This run uses the IHP SG13G2 PDK with a modified .lib file. The gates' delay, capacitance and power values were changed, so the results differ from those of the original IHP SG13G2. The other PDK files (.lef, .gds, wire RC) are unchanged.

===== src/rtl/pwm_capture.sv =====
// One PWM channel: synchronizes the pin, counts high cycles and rising edges
// over a window, and registers the decoded duty when the window closes.
module pwm_capture #(
  parameter int WIDTH = 8
) (
  input  logic             clk,
  input  logic             rst,
  input  logic             pwm_in,
  input  logic             win_end,
  output logic [WIDTH-1:0] intensity,
  output logic             err,
  output logic             full
);

  localparam int WIN_LEN = 1 << WIDTH;
  localparam int SAT     = WIN_LEN - 1;
  localparam logic [WIDTH:0]   FULL_CNT = (WIDTH+1)'(WIN_LEN);
  localparam logic [WIDTH-1:0] SAT_V    = WIDTH'(SAT);

  logic             sync1_q, sync1_d;
  logic             sync2_q, sync2_d;
  logic             prev_q, prev_d;
  logic [WIDTH:0]   hi_cnt_q, hi_cnt_d;
  logic [1:0]       edge_cnt_q, edge_cnt_d;
  logic [WIDTH-1:0] intensity_q, intensity_d;
  logic             err_q, err_d;
  logic             full_q, full_d;

  logic             rise;
  logic [WIDTH:0]   hi_total;
  logic [2:0]       edge_total;

  always_comb begin
    rise       = sync2_q & ~prev_q;
    hi_total   = hi_cnt_q + {{WIDTH{1'b0}}, sync2_q};
    edge_total = {1'b0, edge_cnt_q} + {2'b00, rise};

    sync1_d     = pwm_in;
    sync2_d     = sync1_q;
    prev_d      = sync2_q;
    hi_cnt_d    = hi_total;
    edge_cnt_d  = (edge_total >= 3'd2) ? 2'd2 : edge_total[1:0];
    intensity_d = intensity_q;
    err_d       = err_q;
    full_d      = full_q;

    // The closing cycle's own sample and edge belong to the window being reported.
    if (win_end) begin
      hi_cnt_d    = '0;
      edge_cnt_d  = '0;
      full_d      = (hi_total == FULL_CNT);
      intensity_d = full_d ? SAT_V : hi_total[WIDTH-1:0];
      err_d       = (edge_total >= 3'd2);
    end
  end

  always_ff @(posedge clk or negedge rst) begin
    if (!rst) begin
      sync1_q     <= 1'b0;
      sync2_q     <= 1'b0;
      prev_q      <= 1'b0;
      hi_cnt_q    <= '0;
      edge_cnt_q  <= '0;
      intensity_q <= '0;
      err_q       <= 1'b0;
      full_q      <= 1'b0;
    end else begin
      sync1_q     <= sync1_d;
      sync2_q     <= sync2_d;
      prev_q      <= prev_d;
      hi_cnt_q    <= hi_cnt_d;
      edge_cnt_q  <= edge_cnt_d;
      intensity_q <= intensity_d;
      err_q       <= err_d;
      full_q      <= full_d;
    end
  end

  assign intensity = intensity_q;
  assign err       = err_q;
  assign full      = full_q;

endmodule


===== src/rtl/rgb_pwm_capture.sv =====
// Three-channel PWM duty decoder: a shared free-running window counter drives
// three pwm_capture channels and a one-cycle sample_valid strobe.
module rgb_pwm_capture #(
  parameter int WIDTH = 8
) (
  input  logic             clk,
  input  logic             rst,
  input  logic             red_pwm,
  input  logic             green_pwm,
  input  logic             blue_pwm,
  output logic [WIDTH-1:0] red_intensity,
  output logic [WIDTH-1:0] green_intensity,
  output logic [WIDTH-1:0] blue_intensity,
  output logic             sample_valid,
  output logic             red_err,
  output logic             green_err,
  output logic             blue_err,
  output logic             red_full,
  output logic             green_full,
  output logic             blue_full
);

  localparam int WIN_LEN = 1 << WIDTH;
  localparam int SAT     = WIN_LEN - 1;
  localparam logic [WIDTH-1:0] SAT_V = WIDTH'(SAT);

  logic [WIDTH-1:0] win_cnt_q, win_cnt_d;
  logic             sample_valid_q, sample_valid_d;
  logic             win_end;

  // Phase-free decode: any full-length window of a periodic source holds exactly duty highs.
  always_comb begin
    win_end        = (win_cnt_q == SAT_V);
    win_cnt_d      = win_cnt_q + WIDTH'(1);
    sample_valid_d = win_end;
  end

  always_ff @(posedge clk or negedge rst) begin
    if (!rst) begin
      win_cnt_q      <= '0;
      sample_valid_q <= 1'b0;
    end else begin
      win_cnt_q      <= win_cnt_d;
      sample_valid_q <= sample_valid_d;
    end
  end

  assign sample_valid = sample_valid_q;

  pwm_capture #(.WIDTH(WIDTH)) u_red (
    .clk      (clk),
    .rst      (rst),
    .pwm_in   (red_pwm),
    .win_end  (win_end),
    .intensity(red_intensity),
    .err      (red_err),
    .full     (red_full)
  );

  pwm_capture #(.WIDTH(WIDTH)) u_green (
    .clk      (clk),
    .rst      (rst),
    .pwm_in   (green_pwm),
    .win_end  (win_end),
    .intensity(green_intensity),
    .err      (green_err),
    .full     (green_full)
  );

  pwm_capture #(.WIDTH(WIDTH)) u_blue (
    .clk      (clk),
    .rst      (rst),
    .pwm_in   (blue_pwm),
    .win_end  (win_end),
    .intensity(blue_intensity),
    .err      (blue_err),
    .full     (blue_full)
  );

endmodule


===== config.mk =====
export PLATFORM = ihp-sg13g2
export DESIGN_NAME = rgb_pwm_capture
export DESIGN_NICKNAME = d
export VERILOG_FILES = /design/src/rtl/pwm_capture.sv /design/src/rtl/rgb_pwm_capture.sv
export SDC_FILE = /design/constraint.sdc
export NUM_CORES = 1
export LEC_CHECK = 0
export ABC_AREA = 1
export BUFFER_PORTS_ARGS = -buffer_cell sg13g2_buf_1
export CORE_ASPECT_RATIO = 0.7
export CORE_MARGIN = 22
export CORE_UTILIZATION = 60
export CTS_BUF_LIST = sg13g2_buf_8
export DETAILED_ROUTE_END_ITERATION = 10
export LIB_FILES = /design/modified/sg13g2_stdcell_typ_1p20V_25C.lib
export PLACE_DENSITY = 0.89
export SLEW_MARGIN = 20
export SYNTH_ARGS = -nofsm -noshare
export SYNTH_HDL_FRONTEND = slang
export SYNTH_SLANG_ARGS = --single-unit

===== constraint.sdc =====
create_clock -name clk -period 3.6 [get_ports clk]
set_input_delay 0.36 -clock clk [delete_from_list [all_inputs] [get_ports clk]]
set_output_delay 0.36 -clock clk [all_outputs]
set_load 0.05 [all_outputs]

===== ihp-sg13g2_excerpts/config.mk =====
# Excerpt of ihp-sg13g2/config.mk
# A value set with ?= is a default, which the design's own settings replace.
export DONT_USE_CELLS += \
sg13g2_lgcp_1 \
sg13g2_sighold \
sg13g2_slgcp_1 \
sg13g2_dfrbp_2
export CORE_MARGIN ?= 17.5
export PLACE_DENSITY ?= 0.65
export MIN_ROUTING_LAYER    ?= Metal2
export MAX_ROUTING_LAYER    ?= Metal5

===== ihp-sg13g2_excerpts/tech.lef =====
# Excerpt of ihp-sg13g2/lef/sg13g2_tech.lef
LAYER Metal1
  TYPE ROUTING ;
  DIRECTION HORIZONTAL ;
  PITCH 0.42 ;
  WIDTH 0.16 ;
END Metal1
LAYER Metal2
  TYPE ROUTING ;
  DIRECTION VERTICAL ;
  PITCH 0.48 ;
  WIDTH 0.20 ;
END Metal2
LAYER Metal3
  TYPE ROUTING ;
  DIRECTION HORIZONTAL ;
  PITCH 0.42 ;
  WIDTH 0.20 ;
END Metal3
LAYER Metal4
  TYPE ROUTING ;
  DIRECTION VERTICAL ;
  PITCH 0.48 ;
  WIDTH 0.20 ;
END Metal4
LAYER Metal5
  TYPE ROUTING ;
  DIRECTION HORIZONTAL ;
  PITCH 0.42 ;
  WIDTH 0.20 ;
END Metal5
# Excerpt of ihp-sg13g2/lef/sg13g2_stdcell.lef
SITE CoreSite
  CLASS CORE ;
  SIZE 0.48 BY 3.78 ;
END CoreSite

===== ihp-sg13g2_excerpts/setRC.tcl =====
# Excerpt of ihp-sg13g2/setRC.tcl
# Resistance in kohm and capacitance in pF, per um of wire. Final timing uses extracted values instead.
set_layer_rc -layer Metal2 -resistance 2.53519E-03 -capacitance 1.69121E-04
set_layer_rc -layer Metal3 -resistance 1.54329E-03 -capacitance 1.82832E-04
set_layer_rc -layer Metal4 -resistance 6.31424E-04 -capacitance 1.66454E-04
set_layer_rc -layer Metal5 -resistance 6.84051E-04 -capacitance 8.57431E-05
set_wire_rc -signal -resistance 2.07259E-03 -capacitance 1.73072E-04
set_wire_rc -clock -resistance 2.48603E-03 -capacitance 1.44812E-04

===== ihp-sg13g2_excerpts/modified/cells.lib =====
/* modified .lib (not the original values) */
/* Excerpt of the modified library that the flow read. Cells: for some kinds of gate, the type with
   the most total area after synthesis (run 1). Some cells of the worst setup path after layout (run
   1) are included. Delay tables are given for some arcs of that path, cut to the rows and columns
   near its slews and loads. Of an arc's conditions, only those that set its delay on the path are
   kept. Further tables are examples, with their first few index points only. Other cells,
   attributes and tables are omitted. */
/* /design/modified/sg13g2_stdcell_typ_1p20V_25C.lib (modified) */
library (sg13g2_stdcell_typ_1p20V_25C) {
  delay_model : table_lookup;
  capacitive_load_unit (1,pf);
  leakage_power_unit : "1pW";
  time_unit : "1ns";
  voltage_unit : "1V";
  nom_voltage : 1.2;
  power_lut_template (POWER_7x7ds1) {
    variable_1 : input_transition_time;
    variable_2 : total_output_net_capacitance;
  }
  lu_table_template (TIMING_DELAY_7x7ds1) {
    variable_1 : input_net_transition;
    variable_2 : total_output_net_capacitance;
  }
  power_lut_template (passive_POWER_7x1ds1) {
    variable_1 : input_transition_time;
  }
  cell (sg13g2_a21oi_1) {
    area : 9.072;
    cell_leakage_power : 104.174;
    pin (Y) {
      direction : "output";
      function : "!((A1*A2)+B1)";
      max_capacitance : 0.3;
      timing () {
        related_pin : "B1";
        timing_sense : negative_unate;
        timing_type : combinational;
        when : "(A1 * !A2)";
        cell_rise (TIMING_DELAY_7x7ds1) {
          index_1 ("0.0186, 0.0966");
          index_2 ("0.001, 0.0234, 0.039");
          values ( \
            "0.0420392, 0.168988, 0.255037", \
            "0.0679005, 0.202463, 0.288748" \
          );
        }
      }
    }
    pin (A1) {
      direction : "input";
      capacitance : 0.00409893;
    }
    pin (A2) {
      direction : "input";
      capacitance : 0.00414731;
    }
    pin (B1) {
      direction : "input";
      capacitance : 0.00391447;
    }
  }
  cell (sg13g2_buf_1) {
    area : 7.2576;
    pin (X) {
      direction : "output";
      function : "A";
      max_capacitance : 0.3;
      timing () {
        related_pin : "A";
        timing_sense : positive_unate;
        timing_type : combinational;
        cell_rise (TIMING_DELAY_7x7ds1) {
          index_1 ("0.0186, 0.0966, 0.174");
          index_2 ("0.001, 0.0234, 0.039");
          values ( \
            "0.0492039, 0.114162, 0.157302", \
            "0.0821446, 0.147736, 0.190946", \
            "0.10275, 0.169071, 0.2122" \
          );
        }
      }
    }
    pin (A) {
      direction : "input";
      capacitance : 0.00230866;
    }
  }
  cell (sg13g2_buf_8) {
    area : 23.5872;
    cell_leakage_power : 526.444;
    pin (X) {
      direction : "output";
      function : "A";
      max_capacitance : 2.4;
    }
    pin (A) {
      direction : "input";
      capacitance : 0.0087371;
    }
  }
  cell (sg13g2_dfrbpq_1) {
    area : 48.9888;
    cell_leakage_power : 280.784;
    pin (Q) {
      direction : "output";
      function : "IQ";
      max_capacitance : 0.3;
      timing () {
        related_pin : "CLK";
        timing_sense : non_unate;
        timing_type : rising_edge;
        cell_rise (TIMING_DELAY_7x7ds1) {
          index_1 ("0.0186, 0.0966");
          index_2 ("0.001, 0.0234");
          values ( \
            "0.14537, 0.206047", \
            "0.180311, 0.241523" \
          );
        }
      }
    }
    pin (CLK) {
      direction : "input";
      capacitance : 0.00362828;
      internal_power () {
        rise_power (passive_POWER_7x1ds1) {
          index_1 ("0.0186, 0.0966");
          values ( \
            "0.0146922, 0.0141785" \
          );
        }
      }
    }
    pin (D) {
      direction : "input";
      capacitance : 0.0018597;
    }
    pin (RESET_B) {
      direction : "input";
      capacitance : 0.00666352;
    }
    ff (IQ,IQN) {
      clear : "RESET_B'";
      clocked_on : "CLK";
      next_state : "D";
    }
  }
  cell (sg13g2_inv_1) {
    area : 5.4432;
    cell_leakage_power : 39.692;
    pin (Y) {
      direction : "output";
      function : "!(A)";
      max_capacitance : 0.3;
    }
    pin (A) {
      direction : "input";
      capacitance : 0.00375636;
    }
  }
  cell (sg13g2_inv_8) {
    area : 18.144;
    pin (Y) {
      direction : "output";
      function : "!(A)";
      max_capacitance : 2.4;
      timing () {
        related_pin : "A";
        timing_sense : negative_unate;
        timing_type : combinational;
        cell_rise (TIMING_DELAY_7x7ds1) {
          index_1 ("0.174, 0.3294");
          index_2 ("0.001, 0.1872");
          values ( \
            "0.0519767, 0.228141", \
            "0.0626636, 0.301624" \
          );
        }
      }
    }
    pin (A) {
      direction : "input";
      capacitance : 0.0294104;
    }
  }
  cell (sg13g2_nand2_1) {
    area : 7.2576;
    cell_leakage_power : 59.3093;
    pin (Y) {
      direction : "output";
      function : "!(A*B)";
      max_capacitance : 0.3;
      internal_power () {
        related_pin : "B";
        rise_power (POWER_7x7ds1) {
          index_1 ("0.0186, 0.0966, 0.174");
          index_2 ("0.001, 0.0234");
          values ( \
            "0.00180306, 0.00193944", \
            "0.00166205, 0.00181361", \
            "0.00176959, 0.00175661" \
          );
        }
      }
    }
    pin (A) {
      direction : "input";
      capacitance : 0.00294365;
    }
    pin (B) {
      direction : "input";
      capacitance : 0.00303768;
    }
  }
  cell (sg13g2_nand2_2) {
    area : 10.8864;
    pin (Y) {
      direction : "output";
      function : "!(A*B)";
      max_capacitance : 0.6;
      timing () {
        related_pin : "A";
        timing_sense : negative_unate;
        timing_type : combinational;
        cell_fall (TIMING_DELAY_7x7ds1) {
          index_1 ("0.0186, 0.0966, 0.174");
          index_2 ("0.001, 0.0468, 0.078, 0.1296");
          values ( \
            "0.027759, 0.128487, 0.194985, 0.3049", \
            "0.0486642, 0.169885, 0.237191, 0.347275", \
            "0.0604594, 0.205843, 0.277278, 0.388975" \
          );
        }
      }
    }
    pin (A) {
      direction : "input";
      capacitance : 0.00570345;
    }
    pin (B) {
      direction : "input";
      capacitance : 0.00582739;
    }
  }
  cell (sg13g2_nor2_1) {
    area : 7.2576;
    cell_leakage_power : 58.8757;
    pin (Y) {
      direction : "output";
      function : "!(A+B)";
      max_capacitance : 0.3;
      internal_power () {
        related_pin : "B";
        rise_power (POWER_7x7ds1) {
          index_1 ("0.0186, 0.0966");
          index_2 ("0.001, 0.0234, 0.039");
          values ( \
            "0.00367142, 0.00435812, 0.00436224", \
            "0.00353431, 0.00394181, 0.00400019" \
          );
        }
      }
    }
    pin (A) {
      direction : "input";
      capacitance : 0.00450021;
    }
    pin (B) {
      direction : "input";
      capacitance : 0.00432021;
    }
  }
  cell (sg13g2_nor2b_1) {
    area : 9.072;
    pin (Y) {
      direction : "output";
      function : "!(A+!B_N)";
      max_capacitance : 0.3;
      timing () {
        related_pin : "A";
        timing_sense : negative_unate;
        timing_type : combinational;
        cell_rise (TIMING_DELAY_7x7ds1) {
          index_1 ("0.0186, 0.0966, 0.174");
          index_2 ("0.001, 0.0234");
          values ( \
            "0.0363817, 0.173131", \
            "0.0600017, 0.209461", \
            "0.0727348, 0.243906" \
          );
        }
      }
    }
    pin (A) {
      direction : "input";
      capacitance : 0.00432675;
    }
    pin (B_N) {
      direction : "input";
      capacitance : 0.00335358;
    }
  }
  cell (sg13g2_o21ai_1) {
    area : 9.072;
    cell_leakage_power : 120.308;
    pin (Y) {
      direction : "output";
      function : "!((A1+A2)*B1)";
      max_capacitance : 0.3;
      timing () {
        related_pin : "A1";
        timing_sense : negative_unate;
        timing_type : combinational;
        cell_rise (TIMING_DELAY_7x7ds1) {
          index_1 ("0.0186, 0.0966");
          index_2 ("0.001, 0.0234");
          values ( \
            "0.0721888, 0.241517", \
            "0.102976, 0.276515" \
          );
        }
      }
    }
    pin (A1) {
      direction : "input";
      capacitance : 0.00448416;
    }
    pin (A2) {
      direction : "input";
      capacitance : 0.004443;
    }
    pin (B1) {
      direction : "input";
      capacitance : 0.00426881;
    }
  }
  cell (sg13g2_xnor2_1) {
    area : 14.5152;
    cell_leakage_power : 188.924;
    pin (Y) {
      direction : "output";
      function : "!(A^B)";
      max_capacitance : 0.3;
      timing () {
        related_pin : "A";
        timing_sense : non_unate;
        timing_type : combinational;
        cell_rise (TIMING_DELAY_7x7ds1) {
          index_1 ("0.0186, 0.0966");
          index_2 ("0.001, 0.0234");
          values ( \
            "0.0538521, 0.184551", \
            "0.0811184, 0.216397" \
          );
        }
      }
    }
    pin (A) {
      direction : "input";
      capacitance : 0.00573423;
    }
    pin (B) {
      direction : "input";
      capacitance : 0.00519008;
    }
  }
}

(results with the modified .lib)
== Word level (Yosys, flattened, before mapping) ==
Cells that the tools add are included.

* Input bits: 5
* Flip-flop bits (word level): 81
* Output and inout bits: 31
* Logic and storage cells: 58

* Mux-type cells: 12
* Eq/ne operators: 4
* Order comparisons: 3
* Bitwise gates (word level): 6
* Add/subtract/negate cells: 7

{| class="wikitable"
|+ Operator list
! kind !! number
|-
| adder 9 x 1 -> 9 bit || 3
|-
| equality test 9 bit (second input constant) || 3
|-
| 2-to-1 mux 9 bit || 3
|-
| 2-to-1 mux 8 bit || 3
|-
| 2-to-1 mux 2 bit || 6
|-
| adder 2 x 1 -> 3 bit || 3
|-
| >= comparator 3 x 2 -> 1 bit (second input constant) || 3
|-
| adder 8 x 1 -> 8 bit (second input constant) || 1
|-
| equality test 8 bit (second input constant) || 1
|-
| bitwise AND 1 bit || 3
|-
| NOT 1 bit || 3
|}

== Depth between registers and ports, before layout ==
Gate-level depths: netlist (run 1).

* Depth in word-level cells: 6
* Mapped depth: 14
* Depth with buffers taken out: 13

== Cells and area by module ==
A second synthesis (run 1) with hierarchy kept.

* Cell total of the unflattened synthesis: 350
* Area, all modules: 6,277.8 µm²

{| class="wikitable"
|+ By module, submodules not included
! module !! instances !! area each (µm²) !! cells each !! seq. area each (µm²)
|-
| pwm_capture || 3 || 1,883.3 || 107 || 1,175.7
|-
| rgb_pwm_capture || 1 || 627.8 || 29 || 440.9
|}

== Worst setup path after synthesis (run 1) ==
Ideal clock, no wire load.

* Path type: reg-to-reg
* From: register win_cnt_q[0]
* To: register u_blue.intensity_q[5] (netlist: u_blue.intensity[5])
* Period minus slack after synthesis: 1.251 ns
* Library setup time: 0.110 ns
* Cell stages (with the launch flop): 14
* Path slack: 2.349 ns
* Buffers on the path: 3
* Arrival: 1.141 ns
* Required time: 3.490 ns
* Cell sequence: dfrbpq_1 nand2_2 nor2b_2 nand2_2 nor2b_1 nand2_2 nor2b_2 nand2_2 buf_8 inv_8 buf_8 buf_8 nand2_1 nand2_1

* Longest elaborated chain between the ends: 1

{| class="wikitable"
|+ Ends and longest elaborated chain
! item !! RTL line !! source
|-
| start: declaration || rgb_pwm_capture.sv:27 || <nowiki>logic [WIDTH-1:0] win_cnt_q, win_cnt_d;</nowiki>
|-
| start signal: assignment || rgb_pwm_capture.sv:43 || <nowiki>win_cnt_q <= win_cnt_d;</nowiki>
|-
| equality test 8 bit || rgb_pwm_capture.sv:33 || <nowiki>win_end = (win_cnt_q == SAT_V);</nowiki>
|-
| end signal: assignment || pwm_capture.sv:73 || <nowiki>intensity_q <= intensity_d;</nowiki>
|-
| end: declaration || pwm_capture.sv:25 || <nowiki>logic [WIDTH-1:0] intensity_q, intensity_d;</nowiki>
|}

Every way passes these cells.
A chain may end at the register's enable or synchronous reset.

== Final worst setup path (run 1) ==
* From: register win_cnt_q[0]
* To: register u_blue.full_q (netlist: u_blue.full)

* Longest elaborated chain between the ends: 1

{| class="wikitable"
|+ Ends and longest elaborated chain
! item !! RTL line !! source
|-
| equality test 8 bit || rgb_pwm_capture.sv:33 ||
|-
| end signal: assignment || pwm_capture.sv:75 || <nowiki>full_q <= full_d;</nowiki>
|-
| end: declaration || pwm_capture.sv:27 || <nowiki>logic full_q, full_d;</nowiki>
|}

Every way passes these cells.

== Use of the excerpt's cells after synthesis (run 1) ==
{| class="wikitable"
|+ Instances and area
! library cell !! number !! total area (µm²)
|-
| dfrbpq_1 || 81 || 3,968.1
|-
| nand2_1 || 105 || 762.0
|-
| nor2_1 || 39 || 283.0
|-
| xnor2_1 || 15 || 217.7
|-
| buf_8 || 6 || 141.5
|-
| inv_1 || 25 || 136.1
|-
| nor2b_1 || 10 || 90.7
|-
| nand2_2 || 7 || 76.2
|-
| a21oi_1 || 6 || 54.4
|-
| o21ai_1 || 6 || 54.4
|-
| inv_8 || 1 || 18.1
|-
| buf_1 || 1 || 7.3
|-
| types not in the excerpt (9) || 55 || 647.6
|-
| all cells || 357 || 6,457.3
|}

== Cell delays on the worst setup path of the routed design (run 1) ==
Extracted parasitics: loads include the wires, and delays are computed at the effective capacitance, not at the whole load.

* Path type: reg-to-reg
* Clock arrival at the launching flip-flop: 0.2251 ns

{| class="wikitable"
|+ Arc by arc
! library cell !! timing arc !! edges !! wire delay to the input (ns) !! slew at the input (ns) !! fanout !! load (pF) !! arc delay (ns) !! output arrival (ns)
|-
| dfrbpq_1 || CLK->Q || rise->rise || 0.0000 || 0.0309 || 3 || 0.0204 || 0.2035 || 0.4286
|-
| nand2_2 || A->Y || rise->fall || 0.0002 || 0.0839 || 2 || 0.0160 || 0.0838 || 0.5126
|-
| nor2b_2 || A->Y || fall->rise || 0.0001 || 0.0671 || 2 || 0.0140 || 0.0871 || 0.5998
|-
| nand2_2 || A->Y || rise->fall || 0.0002 || 0.0817 || 2 || 0.0112 || 0.0709 || 0.6708
|-
| nor2b_1 || A->Y || fall->rise || 0.0001 || 0.0538 || 2 || 0.0127 || 0.1214 || 0.7923
|-
| nand2_2 || A->Y || rise->fall || 0.0001 || 0.1266 || 2 || 0.0146 || 0.0918 || 0.8843
|-
| nor2b_2 || A->Y || fall->rise || 0.0001 || 0.0698 || 5 || 0.0297 || 0.1393 || 1.0238
|-
| nand2_2 || A->Y || rise->fall || 0.0004 || 0.1450 || 7 || 0.0527 || 0.2050 || 1.2291
|-
| inv_8 || A->Y || fall->rise || 0.0008 || 0.1754 || 7 || 0.0303 || 0.0798 || 1.3098
|-
| buf_1 || A->X || rise->rise || 0.0003 || 0.0654 || 7 || 0.0379 || 0.1739 || 1.4840
|-
| buf_1 || A->X || rise->rise || 0.0007 || 0.1580 || 7 || 0.0345 || 0.1950 || 1.6797
|-
| buf_1 || A->X || rise->rise || 0.0007 || 0.1452 || 7 || 0.0334 || 0.1884 || 1.8688
|-
| nor2_1 || B->Y || rise->fall || 0.0005 || 0.1406 || 1 || 0.0064 || 0.0734 || 1.9428
|-
| a21oi_1 || B1->Y || fall->rise || 0.0000 || 0.0492 || 1 || 0.0025 || 0.0609 || 2.0037
|}

* Arrival: 2.0037 ns
* Required time: 3.7057 ns
* Path slack: 1.7019 ns

(results with the modified .lib)
==> metrics.md, run 1 <==
| Metric | Value |
|---|---|
| Worst R2R Start | win_cnt_q[0] |
| Layout Area Growth over Synthesis | 11.04% |
| Global route overflow | 0 |
| First drt pass iteration count | 4 |
| Horiz. Die Dim | 168.0 microns |
| Placed Instance Area | 0.006688 sq mm |
| Crit path required time | approximately 3.7 ns |
| Violated checks | max-fanout violations |
| Distinct cells, synth | 21 |
| Via/cell ratio | between 5 and 6 |
| DP HPWL | ~7.2 mm |
| Global-route wire length before repair | between 15 and 20 mm |
| Worst-case clock skew | around 0.0041 ns |
| Max-fanout violation count | 1 |
| Initial core utilization | 0.6270 |
| R2R cell count | 13 |
| Yosys top cell by area | dfrbpq_1 |
| Clock sink count | 81 |
| Crit path launch type | flop |
| Pin count of the biggest net entering global routing | 17 |
| Final std cells w/o fill | 438 |
| Total negative slack | 0 ns |
| Site Rows | 22 |
| Critical path data arrival time | roughly 2 ns |
| Die Height | between 100 and 150 microns |
| Endpoints failing hold | 0 |
| CTS Buf Count | 17 |
| Total GRT Usage | 0.06255 |
| Fill cell count | between 400 and 500 |
| Syn Area/Cell | ~18 sq um |
| Worst Setup Slack, final | 1.702 ns |
| Die ar. | between 0.02 and 0.025 sq mm |
| Static Leak | 152.8 nW |
| Initial antenna violation count | 0 |
| Critical path class | flop to flop |
| Maximum fanout along the worst path | 7 |
| Tapcells | 0 |
| Hold Crit Depth | 0 |
| Synthesized area | between 0.006 and 0.007 sq mm |
| Post-CTS Resized | 0 |
| Fin crit share | 0.5272 |
| Synth Instances | between 300 and 400 |
| Relative slew slack | 0.8572 |
| Dpl cells | 406 |
| Number of hold buffers added after cts | 0 |
| Layout cell share with drive strength beyond 1 | 0.07306 |
| Vias in the first global route | ~2,500 |
| Max-slew violation count | 0 |
| Peak supply drop | roughly 4.7 mV |
| Commonest cells in the netlist | nand2_1, dfrbpq_1, nor2_1, inv_1, xnor2_1 |
| Port Buffers | 35 |
| Crit path time final | 1.898 ns |
| Clock slew at reported path FFs | 0.03 ns |
| Via Count | about 2,500 |
| Main flop type after synthesis | dfrbpq_1 |
| Routability cong. | 0.5032 |
| Unrepaired setup endpoints after global routing | false |
| H-tree depth | 4 |
| Root Driver | buf_8 |
| Crit end category | flop |
| Final ANT Viol Nets | 0 |
| Metal3 wire length | approximately 4.2 mm |
| Clock Latency Late Sink | between 0.2 and 0.25 ns |
| Hold slack | 0.1818 ns |
| Reg2reg setup slack | between 1.5 and 2 ns |
| Drc violations | 0 |
| Iter 0 DRT Violations | 122 |
| Routed len/inst | 21.90 microns |
| Yosys warns | 1 |
| Core box area | between 0.01 and 0.015 sq mm |
| Status | complete, but fails checks |
| Sequential area share after synthesis | 0.6145 |
| Post-CTS Setup Inserts | 0 |
| Syn nets | between 300 and 400 |
| ANT cells | 0 |
| Final Cell Area | 0.007171 sq mm |
| # setup viols final | 0 |
| FMAX | ~530 MHz |
| RR Endpoint | u_blue.full |
| Post-place setup slack | 1.700 ns |
| Cell with the most instances after synthesis | nand2_1 |
| Endpoint, Worst Hold | u_red.prev_d |
| Max-cap violations | 0 |
| HP Start | u_red.sync1_q |
| I/O pins | 36 |
| CTS tree | built |
| Drt total wl | roughly 9.6 mm |
| Worst min-delay path category | flop to flop |
| Synth Register Bits | ~80 |
| Power per cell area | 410.9 mW/mm^2 |
| Final nets | 430 |
| Wire length on Metal2 | roughly 5.3 mm |
| Top-area cell type share of the netlist area | 0.6145 |
| Worst Max-Slew Pin Slew | approximately 0.36 ns |
| Metal4 WL | 171 microns |
| Max clock buf depth | 2 |
| Main area contributors after synthesis | dfrbpq_1, nand2_1, nor2_1 |
-- through the flow --
step           power (mW)  utilization
2_1_floorplan       2.216            -
3_3_place_gp        2.279       0.6494
3_5_place_dp        2.298       0.6494
4_1_cts             2.954       0.6963
5_1_grt             3.035       0.6963
6_report            2.946       0.6963
-- sequential cells by signal, indices dropped and copies added, names as in the netlist, 2 cells and up --
register	count
u_red.intensity	8
u_blue.intensity	8
u_green.hi_cnt_q	9
u_red.edge_cnt_q	2
u_green.intensity	8
u_green.edge_cnt_q	2
u_red.hi_cnt_q	9
u_blue.edge_cnt_q	2
u_blue.hi_cnt_q	9
win_cnt_q	8
-- power breakdown --
group	switching, mW	internal (mW)	total, mW
combinational	0.191	0.186	0.377
sequential	0.0658	1.85	1.91
clock	0.274	0.383	0.658
total	0.531	2.42	2.95
-- critical path, stage by stage, from the launching register on --
cell	delay, ns
dfrbpq_1	0.20
nand2_2	0.08
nor2b_2	0.09
nand2_2	0.07
nor2b_1	0.12
nand2_2	0.09
nor2b_2	0.14
nand2_2	0.21
inv_8	0.08
buf_1	0.17
buf_1	0.20
buf_1	0.19
nor2_1	0.07
a21oi_1	0.06
-- placed cells by master, fill, tap and decap left out, drive strengths merged, types with 6 or more instances in the layout --
cell / count
a21oi: 6
nand2: 112
inv: 41
nor2: 39
nor2b: 17
nand3: 9
buf: 79
nand2b: 6
xnor2: 15
dfrbpq: 81
xor2: 13
o21ai: 6
nand4: 6
-- layout make-up --
type                       instances  area [sq um]  area share
clock buffer                      17         401.0     0.05592
multi-input combinational        237          2116      0.2950
inverter                          26         154.2     0.02151
clock inverter                    15         81.65     0.01139
sequential                        81          3968      0.5534
timing repair buffer              62         450.0     0.06275
-- worst max-delay path by stage --
stage / start / endpoint / slack (ns) / cells past startpoint
floorplan: win_cnt_q[0] / u_blue.intensity[5] / 2.35 / 13
global placement: win_cnt_q[0] / u_blue.full / 1.81 / 13
detailed placement: win_cnt_q[0] / u_blue.full / 1.70 / 13
CTS: win_cnt_q[0] / u_blue.full / 1.68 / 13
global route: win_cnt_q[0] / u_blue.full / 1.49 / 13
finish: win_cnt_q[0] / u_blue.full / 1.70 / 13
-- cells by family (layout without fill, tap and decap cells) --
logic type             count (synthesis)  after routing  share of synthesized area
AND/OR/NAND/NOR                      189            189                     0.2327
XOR/XNOR                              28             28                    0.06294
buffers and inverters                 39            120                    0.05788
flip-flops                            81             81                     0.6145
AO/OA/AOI/OAI                         20             20                    0.03200
-- routing by layer --
layer,part of all wire,track usage
Metal5,0,0
Metal4,0.018,0
Metal3,0.43,0.09976
Metal2,0.55,0.1570
No activity file was read; power rests on OpenSTA's default activity.
==> run 2, diff against run 1 <==
--- a/config.mk
+++ b/config.mk
@@ -5,15 +5,15 @@
 export SDC_FILE = /design/constraint.sdc
 export NUM_CORES = 1
 export LEC_CHECK = 0
-export ABC_AREA = 1
+export ABC_AREA = 0
 export BUFFER_PORTS_ARGS = -buffer_cell sg13g2_buf_1
 export CORE_ASPECT_RATIO = 0.7
 export CORE_MARGIN = 22
-export CORE_UTILIZATION = 60
+export CORE_UTILIZATION = 59
 export CTS_BUF_LIST = sg13g2_buf_8
 export DETAILED_ROUTE_END_ITERATION = 10
 export LIB_FILES = /design/modified/sg13g2_stdcell_typ_1p20V_25C.lib
-export PLACE_DENSITY = 0.89
+export PLACE_DENSITY = 0.88
 export SLEW_MARGIN = 20
 export SYNTH_ARGS = -nofsm -noshare
 export SYNTH_HDL_FRONTEND = slang
==> constraint.sdc (replaced) <==
create_clock -name clk -period 1.8 [get_ports clk]
set_input_delay 0.18 -clock clk [delete_from_list [all_inputs] [get_ports clk]]
set_output_delay 0.18 -clock clk [all_outputs]
set_load 0.05 [all_outputs]
(results with the modified .lib)
==> run 2 against run 1 <==
Effect of this change: the flow still finishes with violations (max-fanout violations); cell count is 4.8% lower; critical endpoint is now u_blue.intensity[7]; core utilization is 0.29 points higher; sequential cell count stayed put; largest power group unchanged; first-iteration DRC count is 31% higher; design area is 1.2% higher; critical path type unchanged; largest cell class unchanged; synthesized area hardly changed.
==> metrics.md, run 2 <==
| Metric | Value |
|---|---|
| Die ar. | 0.02223 sq mm |
| Post-CTS Setup Inserts | 0 |
| Post-CTS Resized | 0 |
| Layout cell share with drive strength beyond 1 | 0.06235 |
| Yosys warns | 1 |
| Commonest cells after routing, fill and taps aside | dfrbpq_1, buf_1, inv_1, nor2_1, a22oi_1 |
| Final nets | between 400 and 500 |
| Via Count | 2,580 |
| Peak supply drop | slightly below 10 mV |
| Most common cell after layout, fill and taps aside | dfrbpq_1 |
| Worst path buffer plus inverter count | 3 |
| Global-route wire length before repair | between 15 and 20 mm |
| RR Endpoint | u_blue.intensity[7] |
| HP Start | blue_pwm |
| Synthesized area | roughly 0.0065 sq mm |
| Cell with the most instances after synthesis | dfrbpq_1 |
| Crit path max-delay family | buffers and inverters |
| Worst-case clock skew | about 0.0062 ns |
| I/O pins | 36 |
| Pin count of the biggest net entering global routing | 17 |
| Syn nets | 336 |
| Synth Instances | 331 |
| Total GRT Usage | 0.06439 |
| Status | complete, but fails checks |
| # setup viols final | 0 |
| Iter 0 DRT Violations | 160 |
| Most frequent CP cell | buf_1 |
| Initial antenna violation count | 0 |
| Fin crit share | 0.8138 |
| Maximum fanout along the worst path | 8 |
| Static Leak | between 150 and 200 nW |
| Clock Latency Late Sink | 0.23 ns |
| Layout Area Growth over Synthesis | 12.43% |
| Syn Area/Cell | 19.50 sq um |
| R2R cell count | 7 |
| Final ANT Viol Nets | 0 |
| Main flop type after synthesis | dfrbpq_1 |
| Drc violations | 0 |
| FMAX | around 680 MHz |
| CP max stage cell | and4_1 |
| Root Driver | buf_8 |
| Total negative slack | 0 ns |
| Initial core utilization | 0.6219 |
| First drt pass iteration count | 5 |
| Max-cap violations | 0 |
| Clock slew at reported path FFs | 0.03 ns |
| Power per cell area | approximately 790 mW/mm^2 |
| H-tree depth | 4 |
| Endpoints failing hold | 0 |
| Routability cong. | approximately 0.48 |
| Hold Crit Depth | 1 |
| Worst R2R Start | win_cnt_q[0] |
| Sequential area share after synthesis | 0.6149 |
| Distinct cells, synth | 29 |
| Crit path launch type | flop |
| Via/cell ratio | around 6.2 |
| Worst min-delay path category | primary input to flop |
| Synth Register Bits | ~80 |
| Relative slew slack | 0.8349 |
| Top-area cell type share of the netlist area | 0.6149 |
| Max-fanout violation count | 1 |
| Max clock buf depth | 2 |
| Vias in the first global route | about 2,600 |
| ANT cells | 0 |
| Violated checks | max-fanout violations |
| CTS Buf Count | 17 |
| CTS tree | built |
| Critical path class | flop to flop |
| Number of hold buffers added after cts | 0 |
| Worst Max-Slew Pin Slew | between 0.4 and 0.5 ns |
| Drt total wl | between 9 and 10 mm |
| Commonest cells in the netlist | dfrbpq_1, inv_1, nor2_1, a22oi_1, xnor2_1 |
| Critical path data arrival time | ~1.6 ns |
| Site Rows | 22 |
| Yosys top cell by area | dfrbpq_1 |
| Crit path required time | approximately 1.9 ns |
| CP cell instances | and4_1 > nand2_2 > buf_1 > buf_1 > buf_1 > nor2_1 > a22oi_1 |
| Clock sink count | between 80 and 90 |
| DP HPWL | 7.664 mm |
| Die Height | around 130 microns |
| Routed len/inst | roughly 24 microns |
| Crit end category | flop |
| Global route overflow | 0 |
| Placed Instance Area | between 0.006 and 0.007 sq mm |
| Reg2reg setup slack | approximately 0.34 ns |
| Horiz. Die Dim | between 150 and 200 microns |
| Endpoint, Worst Hold | u_blue.sync1_q |
| Biggest regs | u_blue.hi_cnt_q: 9 flops, u_green.hi_cnt_q: 9 flops, u_red.hi_cnt_q: 9 flops |
| Tapcells | 0 |
| Core box area | a little over 0.01 sq mm |
| Main area contributors after synthesis | dfrbpq_1, a22oi_1, xnor2_1 |
| Max-slew violation count | 0 |
| Crit path time final | between 1 and 1.5 ns |
| Final Cell Area | 0.007256 sq mm |
| Unrepaired setup endpoints after global routing | false |
| Port Buffers | 35 |
| Max stage delay on crit path | about 0.31 ns |
run 2: cell count changes in the layout (fill, tap and decap cells not counted), sizes merged, moves of 6 or more:
cell / before / now
nand2: 112 / 13
a22oi: 5 / 25
nor2b: 17 / 4
and2: 0 / 12
and3: 0 / 11
nor2: 39 / 28
nor3: 0 / 11
inv: 41 / 51
a21oi: 6 / 14
and4: 0 / 8
o21ai: 6 / 14
nand2b: 6 / 0
nor4: 0 / 6
run 2: final cells by class:
class	count	area [sq um]
repair buffers	67	489.9
multi-input cells	201	2112
fillers	459	3123
flip-flops and latches	81	3968
clock buffers	17	401.0
inverters	36	203.2
clock inverters	15	81.65
run 2: worst register-to-register path: stages (launching register included):
cell      delay [ns]
dfrbpq_1        0.22
and4_1          0.31
nand2_2         0.11
buf_1           0.18
buf_1           0.17
buf_1           0.19
nor2_1          0.10
a22oi_1         0.06
run 2: worst max-delay path by stage:
stage / start / end / depth (start not counted)
6_report: win_cnt_q[0] / u_blue.intensity[7] / 7
5_1_grt: win_cnt_q[0] / u_blue.intensity[7] / 7
2_1_floorplan: u_blue.prev_d / u_blue.full / 5
3_3_place_gp: win_cnt_q[0] / u_blue.intensity[7] / 7
3_5_place_dp: win_cnt_q[0] / u_blue.intensity[7] / 7
4_1_cts: win_cnt_q[0] / u_blue.intensity[7] / 7
run 2: report_power, final:
part / internal [mW] / switching, mW / total (mW)
Clock: 0.767 / 0.548 / 1.31
Combinational: 0.210 / 0.258 / 0.468
Sequential: 3.70 / 0.231 / 3.93
run 2: kinds of logic after synthesis:
logic type | Yosys count | share of synthesized area
compound gates | 53 | 0.08139
xor+xnor | 28 | 0.06298
buf+inv | 49 | 0.05792
flops | 81 | 0.6149
mux | 1 | 0.002812
simple gates | 119 | 0.1800
run 2: layer usage:
| layer | routed length [microns] | track usage | vias up |
|---|---|---|---|
| Metal4 | 225 | 0 | 2 |
| Metal1 | - | - | 1354 |
| Metal3 | 4595 | 0.1054 | 42 |
| Metal5 | 1 | 0 | - |
| Metal2 | 5174 | 0.1581 | 1182 |
run 2: metrics by stage:
stage	cells	total power, mW	hold slack, ns	util	worst slack [ns]
CTS	417	5.734	0.01145	0.6991	0.3422
floorplan	331	4.281	0.1718	-	0.6844
global placement	385	4.386	0.1740	0.6526	0.3938
finish	417	5.714	0.02720	0.6991	0.3351
detailed placement	385	4.418	0.1743	0.6526	0.3507
global route	417	5.875	0.007862	0.6991	0.2173
==> run 3, diff against run 2 <==
==> constraint.sdc (replaced) <==
create_clock -name clk -period 1.55 [get_ports clk]
set_input_delay 0.155 -clock clk [delete_from_list [all_inputs] [get_ports clk]]
set_output_delay 0.155 -clock clk [all_outputs]
set_load 0.05 [all_outputs]
(results with the modified .lib)
==> run 3 against run 2 <==
Effect of this change: critical path type unchanged; first-iteration DRC count down 28%; highest routed layer is now Metal4; largest cell class unchanged; wire length up 3.1%; critical path depth down 3; the run still ends with max-fanout violations unresolved.
==> metrics.md, run 3 (synthesis results as in run 2) <==
| Metric | Value |
|---|---|
| Status | complete, but fails checks |
| Violated checks | max-fanout violations |
| Final nets | ~400 |
| CP cell instances | nand4_1 > nor4_2 > a22oi_1 > o21ai_1 |
| Layout cell share with drive strength beyond 1 | 0.06905 |
| Core box area | 0.01038 sq mm |
| Drc violations | 0 |
| Iter 0 DRT Violations | ~120 |
| Area of the multi-input gates | 0.002112 sq mm |
| Crit path max-delay family | compound AO/OA/AOI/OAI gates |
| First drt pass iteration count | 4 |
| Most common cell after layout, fill and taps aside | dfrbpq_1 |
| Biggest regs | u_blue.hi_cnt_q: 9 flops, u_green.hi_cnt_q: 9 flops, u_red.hi_cnt_q: 9 flops |
| Peak supply drop | 11.45 mV |
| Crit end category | flop |
| Hold slack | between 0.15 and 0.2 ns |
| Worst min-delay path category | flop to flop |
| # setup viols final | 0 |
| Post-CTS Resized | 0 |
| Layout Area Growth over Synthesis | 13.58% |
| Crit path launch type | flop |
| Fill cell count | roughly 450 |
| Final ANT Viol Nets | 0 |
| Via/cell ratio | between 6 and 7 |
| Endpoints failing hold | 0 |
| Total GRT Usage | 0.06514 |
| Worst Setup Slack, final | 0.1856 ns |
| Drt total wl | approximately 10 mm |
| Post-CTS Setup Inserts | 0 |
| FF+latch area | roughly 0.004 sq mm |
| Unrepaired setup endpoints after global routing | false |
| DP HPWL | approximately 7.8 mm |
| Final std cells w/o fill | 420 |
| Pin count of the biggest net entering global routing | 17 |
| Site Rows | 22 |
| Total negative slack | 0 ns |
| Critical path class | flop to flop |
| Routed len/inst | 24.53 microns |
| CP max stage cell | a22oi_1 |
| ANT cells | 0 |
| Critical path data arrival time | 1.46 ns |
| Clock sink count | between 80 and 90 |
| Vias in the first global route | about 2,700 |
| Power per cell area | slightly above 900 mW/mm^2 |
| Tapcells | 0 |
| H-tree depth | 4 |
| Dpl cells | 385 |
| Number of hold buffers added after cts | 2 |
| Clock slew at reported path FFs | ~0.03 ns |
| CTS tree | built |
| Global route overflow | 0 |
| Crit path time final | ~1.4 ns |
| Post-place setup slack | just over 0.2 ns |
| Root Driver | buf_8 |
| Via Count | roughly 2,600 |
| Commonest cells after routing, fill and taps aside | dfrbpq_1, buf_1, inv_1, nor2_1, a22oi_1 |
| CTS Buf Count | 17 |
| Max-cap violations | 0 |
| Max-fanout violation count | 1 |
| Crit path required time | about 1.6 ns |
| Global-route wire length before repair | around 17 mm |
| Die Height | approximately 130 microns |
| FMAX | around 730 MHz |
| Worst Max-Slew Pin Slew | around 0.43 ns |
| Clock Latency Late Sink | 0.23 ns |
| Maximum fanout along the worst path | 8 |
| Initial antenna violation count | 0 |
| Port Buffers | 35 |
| Static Leak | 151.5 nW |
| Relative slew slack | 0.8277 |
| Max clock buf depth | 2 |
| Die ar. | 0.02223 sq mm |
| Initial core utilization | 0.6219 |
| Max stage delay on crit path | around 0.33 ns |
| Horiz. Die Dim | between 150 and 200 microns |
| Worst path buffer plus inverter count | 0 |
| Fin crit share | 0.8803 |
| Routability cong. | slightly below 0.5 |
| I/O pins | 36 |
| Max-slew violation count | 0 |
| Worst-case clock skew | 0.008910 ns |
-- run 3: stage by stage --
step                  util  total power [mW]  instance area (sq um)
CTS                 0.7047             6.681                   7314
global route        0.7063             6.846                   7330
global placement    0.6551             5.111                   6799
floorplan                -             4.972                   6454
finish              0.7063             6.668                   7330
detailed placement  0.6551             5.165                   6799
-- run 3: power by group --
part / internal [mW] / switching [mW] / total, mW
combinational: 0.252 / 0.314 / 0.566
sequential: 4.30 / 0.278 / 4.58
clock: 0.890 / 0.636 / 1.53
-- run 3: layer usage --
| layer | wire length (microns) | vias to the layer above | GRT usage |
|---|---|---|---|
| Metal5 | 0 | - | 0 |
| Metal4 | 223 | 0 | 0 |
| Metal3 | 4669 | 53 | 0.1060 |
| Metal2 | 5410 | 1159 | 0.1607 |
| Metal1 | - | 1361 | - |
-- run 3: final cells by class --
class	count	share of cell area
Sequential cell	81	0.5413
Inverter	36	0.02772
Clock inverter	15	0.01114
Multi-Input combinational cell	201	0.2881
Timing Repair Buffer	70	0.07698
Clock buffer	17	0.05470
-- run 3: worst paths after layout --
| kind | from | endpoint | slack, ns | cells after the start |
|---|---|---|---|---|
| worst max-delay path | u_blue.prev_d | u_blue.full | 0.19 | 4 |
| worst min-delay path | u_green.sync1_q | u_green.prev_d | 0.18 | 0 |
| worst max register to register | u_blue.prev_d | u_blue.full | 0.19 | 4 |
| worst min register to register | u_green.sync1_q | u_green.prev_d | 0.18 | 0 |
| max in group asynchronous | rst | u_blue.intensity[4] | 0.85 | 3 |
| min in group asynchronous | rst | u_blue.prev_d | 0.29 | 1 |
-- run 3: worst register-to-register path: cells and delay by family, from the launching register on --
| family | cells | stage delay (ns) |
|---|---|---|
| AOI/OAI and AO/OA | 2 | 0.49 |
| DFF | 1 | 0.26 |
| and+or+nand+nor | 2 | 0.48 |
